[src/rtl/tt_um_top_layer.sv]
// Byte-serial sample bus feeding NUM_UNITS spike detectors.
// The selected unit's event code and spike flag appear on uo_out.
module tt_um_top_layer #(
   parameter int NUM_UNITS    = 2,
   parameter int DATA_WIDTH   = 16,
   parameter int AMP_THRESH   = 1000,
   parameter int SLOPE_THRESH = 800,
   parameter int REFRACTORY   = 4
) (
   input  logic       clk,
   input  logic       rst_n,
   input  logic       ena,
   input  logic [7:0] ui_in,
   input  logic [7:0] uio_in,
   output logic [7:0] uo_out,
   output logic [7:0] uio_out,
   output logic [7:0] uio_oe
);

   localparam int CW = $clog2(REFRACTORY + 1);
   localparam logic signed [16:0] AMP_P = 17'(AMP_THRESH);
   localparam logic signed [16:0] AMP_N = 17'(-AMP_THRESH);
   localparam logic [16:0] SLOPE = 17'(SLOPE_THRESH);

   typedef enum logic {PH_MSB, PH_LSB} phase_t;

   phase_t ph_q, ph_d;
   logic [7:0] hi_q;
   logic strb_q;
   logic [1:0] sel_q;
   logic [DATA_WIDTH-1:0] x_q;
   logic byte_valid;
   logic [2:0] res [4];
   logic [2:0] uo_q;
   logic unused;

   assign byte_valid = ui_in[2];
   assign unused = &{1'b0, ena, ui_in[7:3]};

   always_comb begin
      ph_d = ph_q;
      if (byte_valid) begin
         ph_d = (ph_q == PH_MSB) ? PH_LSB : PH_MSB;
      end
   end

   always_ff @(posedge clk or negedge rst_n) begin
      if (!rst_n) begin
         ph_q   <= PH_MSB;
         hi_q   <= '0;
         strb_q <= 1'b0;
         sel_q  <= '0;
         x_q    <= '0;
      end else begin
         ph_q   <= ph_d;
         strb_q <= byte_valid && (ph_q == PH_LSB);
         if (byte_valid && ph_q == PH_MSB) begin
            hi_q <= uio_in;
         end
         if (byte_valid && ph_q == PH_LSB) begin
            x_q   <= {hi_q, uio_in};
            sel_q <= ui_in[1:0];
         end
      end
   end

   for (genvar i = 0; i < 4; i++) begin : g_u
      if (i < NUM_UNITS) begin : g_on
         logic [CW-1:0] cnt_q;
         logic [DATA_WIDTH-1:0] prev_q;
         logic [1:0] evt_q, evt_d;
         logic spk_q;
         logic signed [16:0] xs, ps, diff;
         logic [16:0] mag;

         // 17-bit difference cannot overflow for 16-bit operands
         always_comb begin
            xs    = {x_q[15], x_q};
            ps    = {prev_q[15], prev_q};
            diff  = xs - ps;
            mag   = diff[16] ? 17'(-diff) : 17'(diff);
            evt_d = 2'b00;
            if (xs >= AMP_P) begin
               evt_d = 2'b01;
            end else if (xs <= AMP_N) begin
               evt_d = 2'b10;
            end else if (mag >= SLOPE) begin
               evt_d = 2'b11;
            end
         end

         always_ff @(posedge clk or negedge rst_n) begin
            if (!rst_n) begin
               cnt_q  <= '0;
               prev_q <= '0;
               evt_q  <= 2'b00;
               spk_q  <= 1'b0;
            end else if (strb_q && sel_q == 2'(i)) begin
               prev_q <= x_q;
               if (cnt_q != '0) begin
                  cnt_q <= cnt_q - CW'(1);
                  evt_q <= 2'b00;
                  spk_q <= 1'b0;
               end else begin
                  evt_q <= evt_d;
                  spk_q <= (evt_d != 2'b00);
                  if (evt_d != 2'b00) begin
                     cnt_q <= CW'(REFRACTORY);
                  end
               end
            end
         end

         assign res[i] = {evt_q, spk_q};
      end else begin : g_off
         assign res[i] = 3'b000;
      end
   end

   always_ff @(posedge clk or negedge rst_n) begin
      if (!rst_n) begin
         uo_q <= 3'b000;
      end else begin
         uo_q <= res[ui_in[1:0]];
      end
   end

   assign uo_out  = {5'b00000, uo_q};
   assign uio_out = 8'h00;
   assign uio_oe  = 8'h00;

endmodule

[config.mk]
export PLATFORM = asap7
export DESIGN_NAME = tt_um_top_layer
export DESIGN_NICKNAME = d
export VERILOG_FILES = /design/src/rtl/tt_um_top_layer.sv
export SDC_FILE = /design/constraint.sdc
export NUM_CORES = 1
export LEC_CHECK = 0
export ABC_AREA = 1
export BUFFER_PORTS_ARGS = -buffer_cell BUFx2_ASAP7_75t_R
export CORE_AREA = 0.8 0.8 17.2 17.4
export CORNER = TC
export CTS_CLUSTER_DIAMETER = 30
export DETAILED_ROUTE_END_ITERATION = 8
export DIE_AREA = 0 0 18 18.2
export HOLD_SLACK_MARGIN = 5.0
export PLACE_DENSITY = 0.56
export RECOVER_POWER = 100
export SYNTH_ARGS = -nofsm -noshare
export SYNTH_HDL_FRONTEND = slang
export SYNTH_SLANG_ARGS = --single-unit
[constraint.sdc]
# times in ps, capacitances in fF
create_clock -name clk -period 585 [get_ports clk]
set_input_delay 117 -clock clk [delete_from_list [all_inputs] [get_ports clk]]
set_output_delay 117 -clock clk [all_outputs]
set_load 1 [all_outputs]
# Word level (Yosys, flattened, before mapping)
# Index checks and enable logic that the tools add are counted.
[word_totals] wordCells=61 reg_bits=75
[classes] bitwise_logic=2 add_sub_neg=6 eq_ne=1 muxes=20 reduce_logical=13 order_cmp=5
[ops] operator="17-bit by 10-bit greater-or-equal comparator with 1-bit output, second input constant" count=2
[ops] operator="17-bit two-way mux" count=2
[ops] operator="17-bit negator" count=2
[ops] operator="16-bit by 16-bit subtractor with 17-bit output" count=2
[ops] operator="3-bit two-way mux" count=6
[ops] operator="16-bit by 11-bit greater-or-equal comparator with 1-bit output, second input constant" count=1
[ops] operator="16-bit by 11-bit <= comparator with 1-bit output, second input constant" count=1
[ops] operator="2-bit two-way mux" count=8
[ops] operator="2-bit nonzero test" count=4
[ops] operator="3-bit binary-select mux with 2-bit select" count=1
[ops] operator="3-bit nonzero test" count=2
[ops] operator="3-bit by 1-bit subtractor with 3-bit output, second input constant" count=2
[ops] operator="1-bit logical AND" count=4
[ops] operator="2-bit AND reduction" count=2
[ops] operator="3-bit greater-or-equal comparator, second input constant" count=1
[ops] operator="1-bit two-way mux" count=3
[ops] operator="2-bit inverter with 3-bit output" count=1
[ops] operator="2-bit by 1-bit equality test with 1-bit output, second input constant" count=1
[ops] operator="2-bit logical NOT" count=1
[ops] operator="1-bit inverter" count=1

# Logic depth before layout (Yosys ltp)
# Gate-level depths: netlist (run 1).
[depth] depth_word=10 mapped_depth=22 depth_no_buf=21

# Least setup slack after synthesis (run 1)
# No wires, ideal clock.
[synth_path] path_kind="reg-to-reg" start="reg x_q[4]" end="reg g_u[0].g_on.spk_q" period_less_slack_ps=533.6 t_arrival_ps=510.9 setup_time_ps=22.7 path_buffers=0 setup_slack_ps=51.4 stages_incl_launch_ff=18 path_cell_list="DFFASRHQNx1 > INVx1 > NAND2x1 > AOI21x1 > AOI21x1 > OAI21x1 > AOI21x1 > OA211x2 > FAx1 > INVx1 > AOI21x1 > NOR2x1 > AOI21x1 > NAND3x1 > NAND3x1 > NOR3x1 > OR3x1 > NAND2x1"
[synth_between] elab_chain_len=9 word_cells_on_any_way=11 cone_classes="add/sub: 2; order compare: 3; mux: 5; reduce/logical: 1"
[synth_rtl] item="from (decl)" line="31" rtl="logic [DATA_WIDTH-1:0] x_q;"
[synth_rtl] item="from (signal assigned)" line="61" rtl="x_q <= {hi_q, uio_in};"
[synth_rtl] item="16-bit by 16-bit subtractor with 17-bit output" line="80" rtl="diff = xs - ps;"
[synth_rtl] item="17-bit negator" line="81" rtl="mag = diff[16] ? 17'(-diff) : 17'(diff);"
[synth_rtl] item="17-bit two-way mux" line="81"
[synth_rtl] item="17-bit by 10-bit greater-or-equal comparator with 1-bit output" line="87" rtl="end else if (mag >= SLOPE) begin"
[synth_rtl] item="2-bit two-way mux" line="87"
[synth_rtl] item="2-bit two-way mux" line="85" rtl="end else if (xs <= AMP_N) begin"
[synth_rtl] item="2-bit two-way mux *" line="83" rtl="if (xs >= AMP_P) begin"
[synth_rtl] item="2-bit nonzero test *" line="106" rtl="spk_q <= (evt_d != 2'b00);"
[synth_rtl] item="1-bit two-way mux *" line="100" rtl="if (cnt_q != '0) begin"
[synth_rtl] item="to (signal assigned)" line="106"
[synth_rtl] item="to (decl)" line="72" rtl="logic spk_q;"
# Mark *: on every way between the ends. The rest lies on a longest branch, timed or not.
# A chain may end at the register's enable or synchronous reset.

# Worst setup path in the final report (run 1)
[layout_path] start="reg x_q[4]" end="reg g_u[1].g_on.cnt_q[2]"
[layout_between] elab_chain_len=10 word_cells_on_any_way=12 cone_classes="add/sub: 2; order compare: 3; mux: 4; reduce/logical: 3"
[layout_rtl] item="16-bit by 16-bit subtractor with 17-bit output" line="80"
[layout_rtl] item="17-bit negator" line="81"
[layout_rtl] item="17-bit two-way mux" line="81"
[layout_rtl] item="17-bit by 10-bit greater-or-equal comparator with 1-bit output" line="87"
[layout_rtl] item="2-bit two-way mux" line="87"
[layout_rtl] item="2-bit two-way mux" line="85"
[layout_rtl] item="2-bit two-way mux *" line="83"
[layout_rtl] item="2-bit nonzero test *" line="107" rtl="if (evt_d != 2'b00) begin"
[layout_rtl] item="2-bit nonzero test (no line) *"
[layout_rtl] item="2-bit AND reduction (no line) *"
[layout_rtl] item="to (signal assigned)" line="101" rtl="cnt_q <= cnt_q - CW'(1);"
[layout_rtl] item="to (signal assigned)" line="108" rtl="cnt_q <= CW'(REFRACTORY);"
[layout_rtl] item="to (decl)" line="69" rtl="logic [CW-1:0] cnt_q;"
# Marked as above.

==> summary.txt, run 1 <==
Placed design
  – Detailed placement HPWL: between 1000 and 1500 um
  – Placed Cells: 935
  – Port Buffers: 15
  – Placer congestion estimate: 0.542

STA
  – Worst-margin pin slew: roughly 200 ps
  – Fin crit share: just over 90%
  – RSZ-0062 raised after global routing: false
  – Max Freq: 1.84 GHz
  – Fin. Hold Viols: 0
  – Setup Skew: between 5 and 6 ps
  – Max Slew Vio Count: 0
  – Post-layout min period: approximately 540 ps
  – Setup TNS: 0 ps
  – Headroom to the max-slew limit: roughly 37%
  – Fin Hold WS: between 50 and 60 ps
  – Setup-failing EPs final: 0

Routing
  – Via-per-instance ratio: between 6 and 7
  – Via count: roughly 6000
  – DR WL/cell: 1.75 um
  – Drt first pass iters: 3
  – DR DRC count: 0
  – Drt total wl: between 1500 and 2000 um
  – DRT antenna net count: 0
  – Drt initial violations: roughly 70

CTS
  – Hold Buf Count CTS: 0
  – Clock buffer count from CTS: 9
  – Root buf cell: BUFx4
  – Clock latency on the worst-skew pair: roughly 66 ps
  – Post-CTS resize count: 0
  – H-tree levels: 3
  – Post CTS Setup Buffer Count: 0
  – Clock Sinks: 75
  – CTS max path bufs: 2
  – CTS tree: done
  – Clock transition at the registers of the reported paths: 26 ps

Layout
  – Most frequent cells in the layout: 114 x NOR2x1, 87 x INVx1, 75 x AO21x1, 75 x DFFASRHQNx1, 75 x TIEHIx1
  – Layout area overhead: 10.2%
  – Finished Layout Cells: ~950
  – Area occupied by multi-input gates: about 54 um^2
  – NumNets Final: 845
  – Antenna diodes: 0
  – Share of layout cells above drive strength 1: between 10% and 20%
  – Register area: approximately 28 um^2
  – # fillers: around 1400
  – Commonest non-fill, non-tap cell in the layout: NOR2x1

Synth
  – Cell variety after synth: 36
  – Syn Inst Count: ~720
  – Avg Cell Area, Syn: about 0.12 um^2
  – Asr flop ratio synth: 100%
  – Register area share after synthesis: about a third
  – Syn. warnings: 1
  – Ys flop type: DFFASRHQNx1
  – Synthesized cell area: 90.3 um^2
  – #FFs+latches synth: 75

Floorplan
  – I/O pin count: 43
  – Cell Rows: 61
  – Die Footprint: 328 um^2
  – Die X: between 15 and 20 um
  – Die height: roughly 18 um
  – Initial Util: 33.5%
  – Core ar.: ~270 um^2

Global routing
  – Vias in the first global route: ~5500
  – GRT overflow: 0
  – First-pass GRT wire length: 2700 um
  – Largest net degree at the start of global routing: 45
  – Tot GR Track Use: under 10%

Outcome
  – Status: finished, final reports clean

Min path
  – Worst Hold Class: reg -> reg
  – Min-delay src: g_u[1].g_on.evt_q[1]
  – Hold-critical path endpoint: uo_q[2]
  – Hold depth: 1

Setup path
  – Worst Path Arrival: just under 600 ps
  – Worst R2R End: g_u[1].g_on.cnt_q[2]
  – Worst Path Class, Setup: reg -> reg
  – Reg2reg setup slack: 42 ps
  – Worst setup EP type: register
  – Crit path max fanout: 8
  – Cells on worst reg2reg path: 20
  – Worst setup SP type: register
  – Req. time, crit path: approximately 630 ps
  – Worst R2R Start: x_q[4]

Flow run
  – Max-Cap Viols: 0
==> final cells by class <==
type,count,share of cell area [%]
clock buffers,10,0.997
clock inverters,6,1.01
inverters,91,4.08
multi-input cells,516,54.7
flip-flops and latches,75,28.6
well taps,122,3.58
tie cells,96,4.22
repair buffers,35,2.80
==> worst max-delay path: stages, from the launching register on <==
cell         delay (ps)
DFFASRHQNx1          63
INVx1                44
NOR2x1               27
OAI21x1              24
AOI21x1              17
OAI21x1              14
AOI21x1              18
OAI21x1              19
AND3x1               28
AOI211x1             14
FAx1                 37
INVx1                39
NAND2x1              25
OAI21x1              14
OAI21x1              11
OAI21x1              12
OAI21x1              22
NOR2x1               25
NAND3x1              22
AND2x2               27
AO21x2               17
==> Yosys cell counts, types with 2 or more instances <==
library cell / n / area, um^2
AND3x1: 18 / 1.57
AO21x1: 75 / 6.56
AO32x1: 3 / 0.350
OA21x2: 9 / 0.919
AND5x1: 3 / 0.350
BUFx6f: 4 / 0.583
NOR3x1: 6 / 0.962
DFFASRHQNx1: 75 / 28.4
AOI21x1: 47 / 5.48
FAx1: 2 / 0.408
NAND2x1: 73 / 6.39
XOR2x2: 34 / 5.45
INVx1: 87 / 3.81
AND2x2: 27 / 2.36
XNOR2x1: 2 / 0.350
INVx2: 3 / 0.175
AOI211x1: 2 / 0.350
OAI21x1: 53 / 6.18
NOR2x1: 114 / 9.97
NAND3x1: 11 / 1.76
XNOR2x2: 19 / 3.05
OR3x1: 9 / 0.787
OA211x2: 2 / 0.233
BUFx2: 34 / 2.48
==> how the worst max path moves through the flow <==
stage	end	slack [ps]	from
final	g_u[1].g_on.cnt_q[2]	42	x_q[4]
after global routing	g_u[0].g_on.spk_q	10	x_q[6]
after CTS	g_u[1].g_on.spk_q	38	x_q[4]
after detailed placement	g_u[0].g_on.spk_q	39	x_q[6]
after global placement	g_u[0].g_on.spk_q	40	x_q[6]
after floorplan	g_u[0].g_on.spk_q	51	x_q[4]
==> cell families after synthesis <==
kind of cell / Yosys count / synth area share [%]
and+or+nand+nor: 263 / 27.0
AOI/OAI and AO/OA: 194 / 22.7
buffers and inverters: 131 / 8.11
DFF: 75 / 31.5
xor gates and xnor gates: 56 / 10.0
adders and majority gates: 3 / 0.598
other: 2 / 0.0969
==> through the flow <==
step	util, %	area [um^2]	setup WS, ps
floorplan	-	94.4	51.4
global placement	36.2	97.5	39.8
detailed placement	36.2	97.5	39.4
CTS	36.9	99.5	38.3
global route	36.9	99.5	10.2
finish	36.9	99.5	42.3
==> sequential cells by signal, summed over array words and instances (netlist names), 2 cells and up <==
name,flops
hi_q,8
g_u.g_on.prev_q,32
g_u.g_on.cnt_q,6
g_u.g_on.evt_q,4
g_u.g_on.spk_q,2
uo_q,3
sel_q,2
x_q,16
==> metal layers <==
metal | vias up | track usage (%) | wire [um]
M1 | 2397 | - | -
M2 | 3313 | 15.8 | 730
M3 | 154 | 13.1 | 828
M4 | 32 | 1.12 | 71
M5 | 0 | 1.49 | 35
M6 | 0 | 0 | 0
M7 | - | 0 | 0
Power of run 1 is not shown: default switching activity piles up to over one toggle a cycle in this logic, so the estimate is an artifact.
==> run 2: changes to the inputs <==
--- a/config.mk
+++ b/config.mk
@@ -9,6 +9,7 @@
 export BUFFER_PORTS_ARGS = -buffer_cell BUFx2_ASAP7_75t_R
 export CORE_AREA = 0.8 0.8 17.2 17.4
 export CORNER = TC
+export CTS_BUF_LIST = BUFx4_ASAP7_75t_R BUFx8_ASAP7_75t_R BUFx16f_ASAP7_75t_R
 export CTS_CLUSTER_DIAMETER = 30
 export DETAILED_ROUTE_END_ITERATION = 8
 export DIE_AREA = 0 0 18 18.2
==> run 2 against run 1 <==
  * Non-clock buffer count did not move
  * First-iteration DRC count grew 5.6%
  * Global-route usage barely moved
  * Critical path depth is 1 lower
  * Sequential cell count did not move
  * Core utilization hardly changed
  * Die area unchanged
  * Sequential share of layout area hardly changed
  * Maximum frequency about the same
  * Register-to-register slack about the same
  * Clock skew about the same
  * Largest cell class unchanged
  * Highest routed layer unchanged
==> summary.txt, run 2 (same netlist as run 1, synthesis figures left out) <==
Min path
  – Min-delay src: g_u[1].g_on.evt_q[1]
  – Worst Hold Class: reg -> reg

STA
  – Worst-margin pin slew: 202 ps (-0.433 ps)
  – Headroom to the max-slew limit: 37.0% (+0.14 points)
  – Fin crit share: 92.8% (about the same)
  – RSZ-0062 raised after global routing: false
  – Setup Skew: 5.45 ps (-0.00954 ps)
  – Max Freq: 1.84 GHz (about the same)
  – Fin. Hold Viols: 0 (unchanged)
  – Setup TNS: 0 ps (unchanged)
  – Post-layout min period: 543 ps (+0.326 ps)
  – Setup-failing EPs final: 0 (unchanged)
  – Final setup margin: 42.0 ps (-0.326 ps)
  – Max Slew Vio Count: 0 (unchanged)

Setup path
  – Worst R2R End: g_u[0].g_on.spk_q
  – Worst R2R Start: x_q[6]
  – Worst Setup EP: g_u[0].g_on.spk_q
  – Worst setup EP type: register
  – Cells on worst reg2reg path: 19 (-5.0%)
  – Critical Path Start: x_q[6]
  – Req. time, crit path: 634 ps (about the same)
  – Worst Path Class, Setup: reg -> reg
  – Worst Path Arrival: 592 ps (about the same)
  – Worst setup SP type: register
  – Reg2reg setup slack: 42 ps (about the same)
  – Crit path max fanout: 5 (-3)

CTS
  – Clock transition at the registers of the reported paths: 26 ps (about the same)
  – Post-CTS resize count: 0 (unchanged)
  – Post CTS Setup Buffer Count: 0 (unchanged)
  – Clock buffer count from CTS: 9 (unchanged)
  – H-tree levels: 3 (unchanged)
  – Clock latency on the worst-skew pair: 66 ps (about the same)
  – Hold Buf Count CTS: 0 (unchanged)
  – CTS tree: done
  – Root buf cell: BUFx4
  – CTS max path bufs: 2 (unchanged)
  – Clock Sinks: 75 (unchanged)

Floorplan
  – Initial Util: 33.5% (unchanged)
  – Die height: 18.2 um (unchanged)
  – Die X: 18 um (unchanged)
  – Core ar.: 269 um^2 (unchanged)
  – Die Footprint: 328 um^2 (unchanged)
  – I/O pin count: 43 (unchanged)
  – Cell Rows: 61 (unchanged)

Routing
  – Via-per-instance ratio: 6.22 (+0.25%)
  – DR WL/cell: 1.75 um (+0.12%)
  – Drt total wl: 1670 um (+0.12%)
  – DRT antenna net count: 0 (unchanged)
  – DR DRC count: 0 (unchanged)
  – Via count: 5911 (+0.25%)
  – Drt first pass iters: 3 (unchanged)
  – Drt initial violations: 75 (+5.6%)

Placed design
  – Placer congestion estimate: 0.542 (unchanged)
  – Pre-CTS setup slack: 39.4 ps (unchanged)
  – Placement-stage cell area: 97.5 um^2 (unchanged)
  – Detailed placement HPWL: 1370 um (unchanged)
  – Port Buffers: 15 (unchanged)

Global routing
  – Largest net degree at the start of global routing: 45 (unchanged)
  – GRT overflow: 0 (unchanged)
  – Vias in the first global route: 5521 (-0.054%)
  – Tot GR Track Use: 6.47% (-0.0085 points)
  – First-pass GRT wire length: 2700 um (about the same)

Outcome
  – Status: finished, final reports clean

Layout
  – Antenna diodes: 0 (unchanged)
  – Largest Register: g_u.g_on.prev_q
  – Most frequent cells in the layout: 114 x NOR2x1, 87 x INVx1, 75 x AO21x1, 75 x DFFASRHQNx1, 75 x TIEHIx1
  – Design area: 99.5 um^2 (about the same)
  – Top flop regs: g_u.g_on.prev_q x32, x_q x16, hi_q x8
  – Share of layout cells above drive strength 1: 18.1% (unchanged)
  – Final core utilization: 36.9% (about the same)
  – Largest register FFs: 32 (unchanged)
  – Commonest non-fill, non-tap cell in the layout: NOR2x1
  – Layout area overhead: 10.2% (about the same)
  – NumNets Final: 845 (unchanged)

Flow run
  – Max-Cap Viols: 0 (unchanged)
[run 2: cell count changes in the layout (fill, tap and decap cells not counted)]
cell | previous run | this run
BUFx2 | 20 | 19
BUFx4 | 9 | 10
[run 2: through the flow]
step                      std cells  hold WS (ps)
final                           951          57.1
after global routing            951          60.7
after CTS                       951          57.2
after detailed placement        935          58.3
after global placement          935          57.4
after floorplan                 818          54.9
[run 2: worst min-delay path by stage]
stage | to | slack (ps) | cells after the start
after floorplan | g_u[0].g_on.evt_q[1] | 55 | 1
after global placement | uo_q[2] | 57 | 1
after detailed placement | uo_q[2] | 58 | 1
after CTS | uo_q[2] | 57 | 1
after global routing | uo_q[2] | 61 | 1
final | uo_q[2] | 57 | 1
[run 2: layout make-up]
type / count / area (um^2)
fill: 1442 / 170
multi-input combinational: 516 / 54.4
sequential: 75 / 28.4
tie: 96 / 4.20
inverter: 91 / 4.05
tap: 122 / 3.56
timing repair buffer: 35 / 2.78
clock buffer: 10 / 1.02
clock inverter: 6 / 1.01
[run 2: worst max-delay path: stages, from the launching register on]
cell	delay [ps]
DFFASRHQNx1	79
INVx1	30
BUFx2	36
NAND2x1	22
AOI21x1	20
AOI21x1	23
OAI21x1	23
AOI21x1	20
OA211x2	32
FAx1	22
INVx1	32
AOI21x1	21
NAND2x1	20
INVx1	13
AOI21x1	16
NAND3x1	14
NAND3x1	25
NOR3x1	22
OR3x1	38
NAND2x1	14
[run 2: routing by layer]
layer / vias to the layer above / track usage [%] / wire [um]
M6: 0 / 0 / 0
M5: 0 / 1.45 / 35
M1: 2397 / - / -
M3: 147 / 13.1 / 829
M7: - / 0 / 0
M4: 32 / 1.12 / 71
M2: 3335 / 15.8 / 731
Power of run 2 is left out for the same reason.
==> run 3: changes to the inputs <==
--- a/config.mk
+++ b/config.mk
@@ -14,7 +14,7 @@
 export DETAILED_ROUTE_END_ITERATION = 8
 export DIE_AREA = 0 0 18 18.2
 export HOLD_SLACK_MARGIN = 5.0
-export PLACE_DENSITY = 0.56
+export PLACE_DENSITY = 0.57
 export RECOVER_POWER = 100
 export SYNTH_ARGS = -nofsm -noshare
 export SYNTH_HDL_FRONTEND = slang
==> run 3 against run 2 <==
  * Critical path depth is 1 higher
  * Cell count is 0.63% lower
  * Critical endpoint is now g_u[1].g_on.cnt_q[2]
  * Clock-buffer cell count is 3 higher
==> summary.txt, run 3 (same netlist as run 1, synthesis figures left out) <==
CTS
  – Clock Sinks: 75 (unchanged)
  – Post CTS Setup Buffer Count: 0 (unchanged)
  – Clock transition at the registers of the reported paths: 25 ps (about the same)
  – Hold Buf Count CTS: 0 (unchanged)
  – Clock latency on the worst-skew pair: 66 ps (about the same)
  – Clock buffer count from CTS: 9 (unchanged)
  – CTS max path bufs: 2 (unchanged)
  – Post-CTS resize count: 0 (unchanged)
  – CTS tree: done
  – Root buf cell: BUFx4
  – H-tree levels: 3 (unchanged)

Routing
  – Drt total wl: 1630 um (-2.5%)
  – Drt initial violations: 166 (+120%)
  – DR WL/cell: 1.72 um (-1.8%)
  – Via count: 5940 (+0.49%)
  – DR DRC count: 0 (unchanged)
  – Via-per-instance ratio: 6.29 (+1.1%)
  – DRT antenna net count: 0 (unchanged)
  – Drt first pass iters: 4 (+1)

Global routing
  – First-pass GRT wire length: 2670 um (-0.96%)
  – GRT overflow: 0 (unchanged)
  – Tot GR Track Use: 6.44% (-0.030 points)
  – Vias in the first global route: 5598 (+1.4%)
  – Largest net degree at the start of global routing: 44 (-2.2%)

Min path
  – Hold-critical path endpoint: uo_q[2]
  – Min-delay src: g_u[1].g_on.evt_q[1]
  – Hold depth: 1 (unchanged)
  – Worst Hold Class: reg -> reg

Setup path
  – Slowest stage delay, CP: 79 ps (about the same)
  – Worst R2R End: g_u[1].g_on.cnt_q[2]
  – CP most frequent cell: OAI21x1
  – Worst setup SP type: register
  – Worst R2R Start: x_q[6]
  – Worst setup EP type: register
  – Worst Path Class, Setup: reg -> reg
  – Worst Path Arrival: 602 ps (+10 ps)
  – Reg2reg setup slack: 31 ps (-11 ps)
  – Req. time, crit path: 633 ps (about the same)
  – Cells on worst reg2reg path: 20 (+1)
  – Worst path slowest cell: DFFASRHQNx1
  – Crit path buf inv count: 2 (-2)
  – CP Cell Sequence: INVx1 > NAND2x1 > AOI21x1 > AOI21x1 > OAI21x1 > AOI21x1 > OAI21x1 > AND3x1 > AOI211x1 > FAx1 > INVx1 > NAND2x1 > OAI21x1 > OAI21x1 > OAI21x1 > OAI21x1 > NOR2x1 > NAND3x1 > AND2x2 > AO21x2
  – Crit path max fanout: 8 (+3)
  – CP delay by family, top: compound AO/OA/AOI/OAI gates

Layout
  – Largest register FFs: 32 (unchanged)
  – Commonest non-fill, non-tap cell in the layout: NOR2x1
  – Largest Register: g_u.g_on.prev_q
  – Most frequent cells in the layout: 114 x NOR2x1, 87 x INVx1, 75 x AO21x1, 75 x DFFASRHQNx1, 75 x TIEHIx1
  – Share of layout cells above drive strength 1: 17.5% (-0.60 points)
  – Top flop regs: g_u.g_on.prev_q x32, x_q x16, hi_q x8
  – Layout area overhead: 9.32%
  – NumNets Final: 839 (-0.71%)
  – Antenna diodes: 0 (unchanged)

Floorplan
  – Core ar.: 269 um^2 (unchanged)
  – Die X: 18 um (unchanged)
  – Cell Rows: 61 (unchanged)
  – Initial Util: 33.5% (unchanged)
  – I/O pin count: 43 (unchanged)
  – Die Footprint: 328 um^2 (unchanged)
  – Die height: 18.2 um (unchanged)

STA
  – Max Slew Vio Count: 0 (unchanged)
  – Setup-failing EPs final: 0 (unchanged)
  – RSZ-0062 raised after global routing: false
  – Fin Hold WS: 56.1 ps (-1.01 ps)
  – Setup TNS: 0 ps (unchanged)
  – Fin. Hold Viols: 0 (unchanged)
  – Headroom to the max-slew limit: 37.2% (+0.18 points)
  – Post-layout min period: 554 ps (+10.8 ps)
  – Worst-margin pin slew: 201 ps (-0.576 ps)
  – Fin crit share: 94.7% (+1.8 points)
  – Setup Skew: 4.19 ps (-1.26 ps)
  – Max Freq: 1.81 GHz (-1.9%)

Placed design
  – Placer congestion estimate: 0.572 (+5.6%)
  – Detailed placement HPWL: 1340 um (-2.7%)
  – Port Buffers: 15 (unchanged)

Flow run
  – Max-Cap Viols: 0 (unchanged)

Outcome
  – Status: finished, final reports clean
run 3: per-stage QoR:
stage	utilization [%]	cells	setup slack (ps)	instance area, um^2
finish	36.6	945	31.2	98.7
global route	36.6	945	2.74	98.7
CTS	36.6	945	27.9	98.7
detailed placement	36.0	929	30.8	97.0
global placement	36.0	929	34.1	97.0
floorplan	-	818	51.4	94.4
run 3: layer usage:
metal,up-vias,track usage (%),wire length [um]
M5,0,1.95,45
M4,38,1.09,67
M1,2387,-,-
M6,0,0,0
M7,-,0,0
M2,3335,15.3,700
M3,180,13.1,813
run 3: worst max path at each step:
stage | from | endpoint | slack [ps] | cells after the start
after CTS | x_q[6] | g_u[1].g_on.cnt_q[2] | 28 | 20
after global routing | x_q[6] | g_u[1].g_on.cnt_q[1] | 3 | 21
after floorplan | x_q[4] | g_u[0].g_on.spk_q | 51 | 17
final | x_q[6] | g_u[1].g_on.cnt_q[2] | 31 | 20
after detailed placement | x_q[6] | g_u[1].g_on.cnt_q[1] | 31 | 21
after global placement | x_q[6] | g_u[1].g_on.cnt_q[1] | 34 | 21
run 3: area by class of cell:
class | count | area [um^2]
Clock buffer | 13 | 1.47
Timing Repair Buffer | 29 | 2.27
Sequential cell | 75 | 28.4
Inverter | 91 | 4.05
Clock inverter | 3 | 0.262
Fill cell | 1394 | 171
Multi-Input combinational cell | 516 | 54.4
Tap cell | 122 | 3.56
Tie cell | 96 | 4.20
Power of run 3 is left out for the same reason.
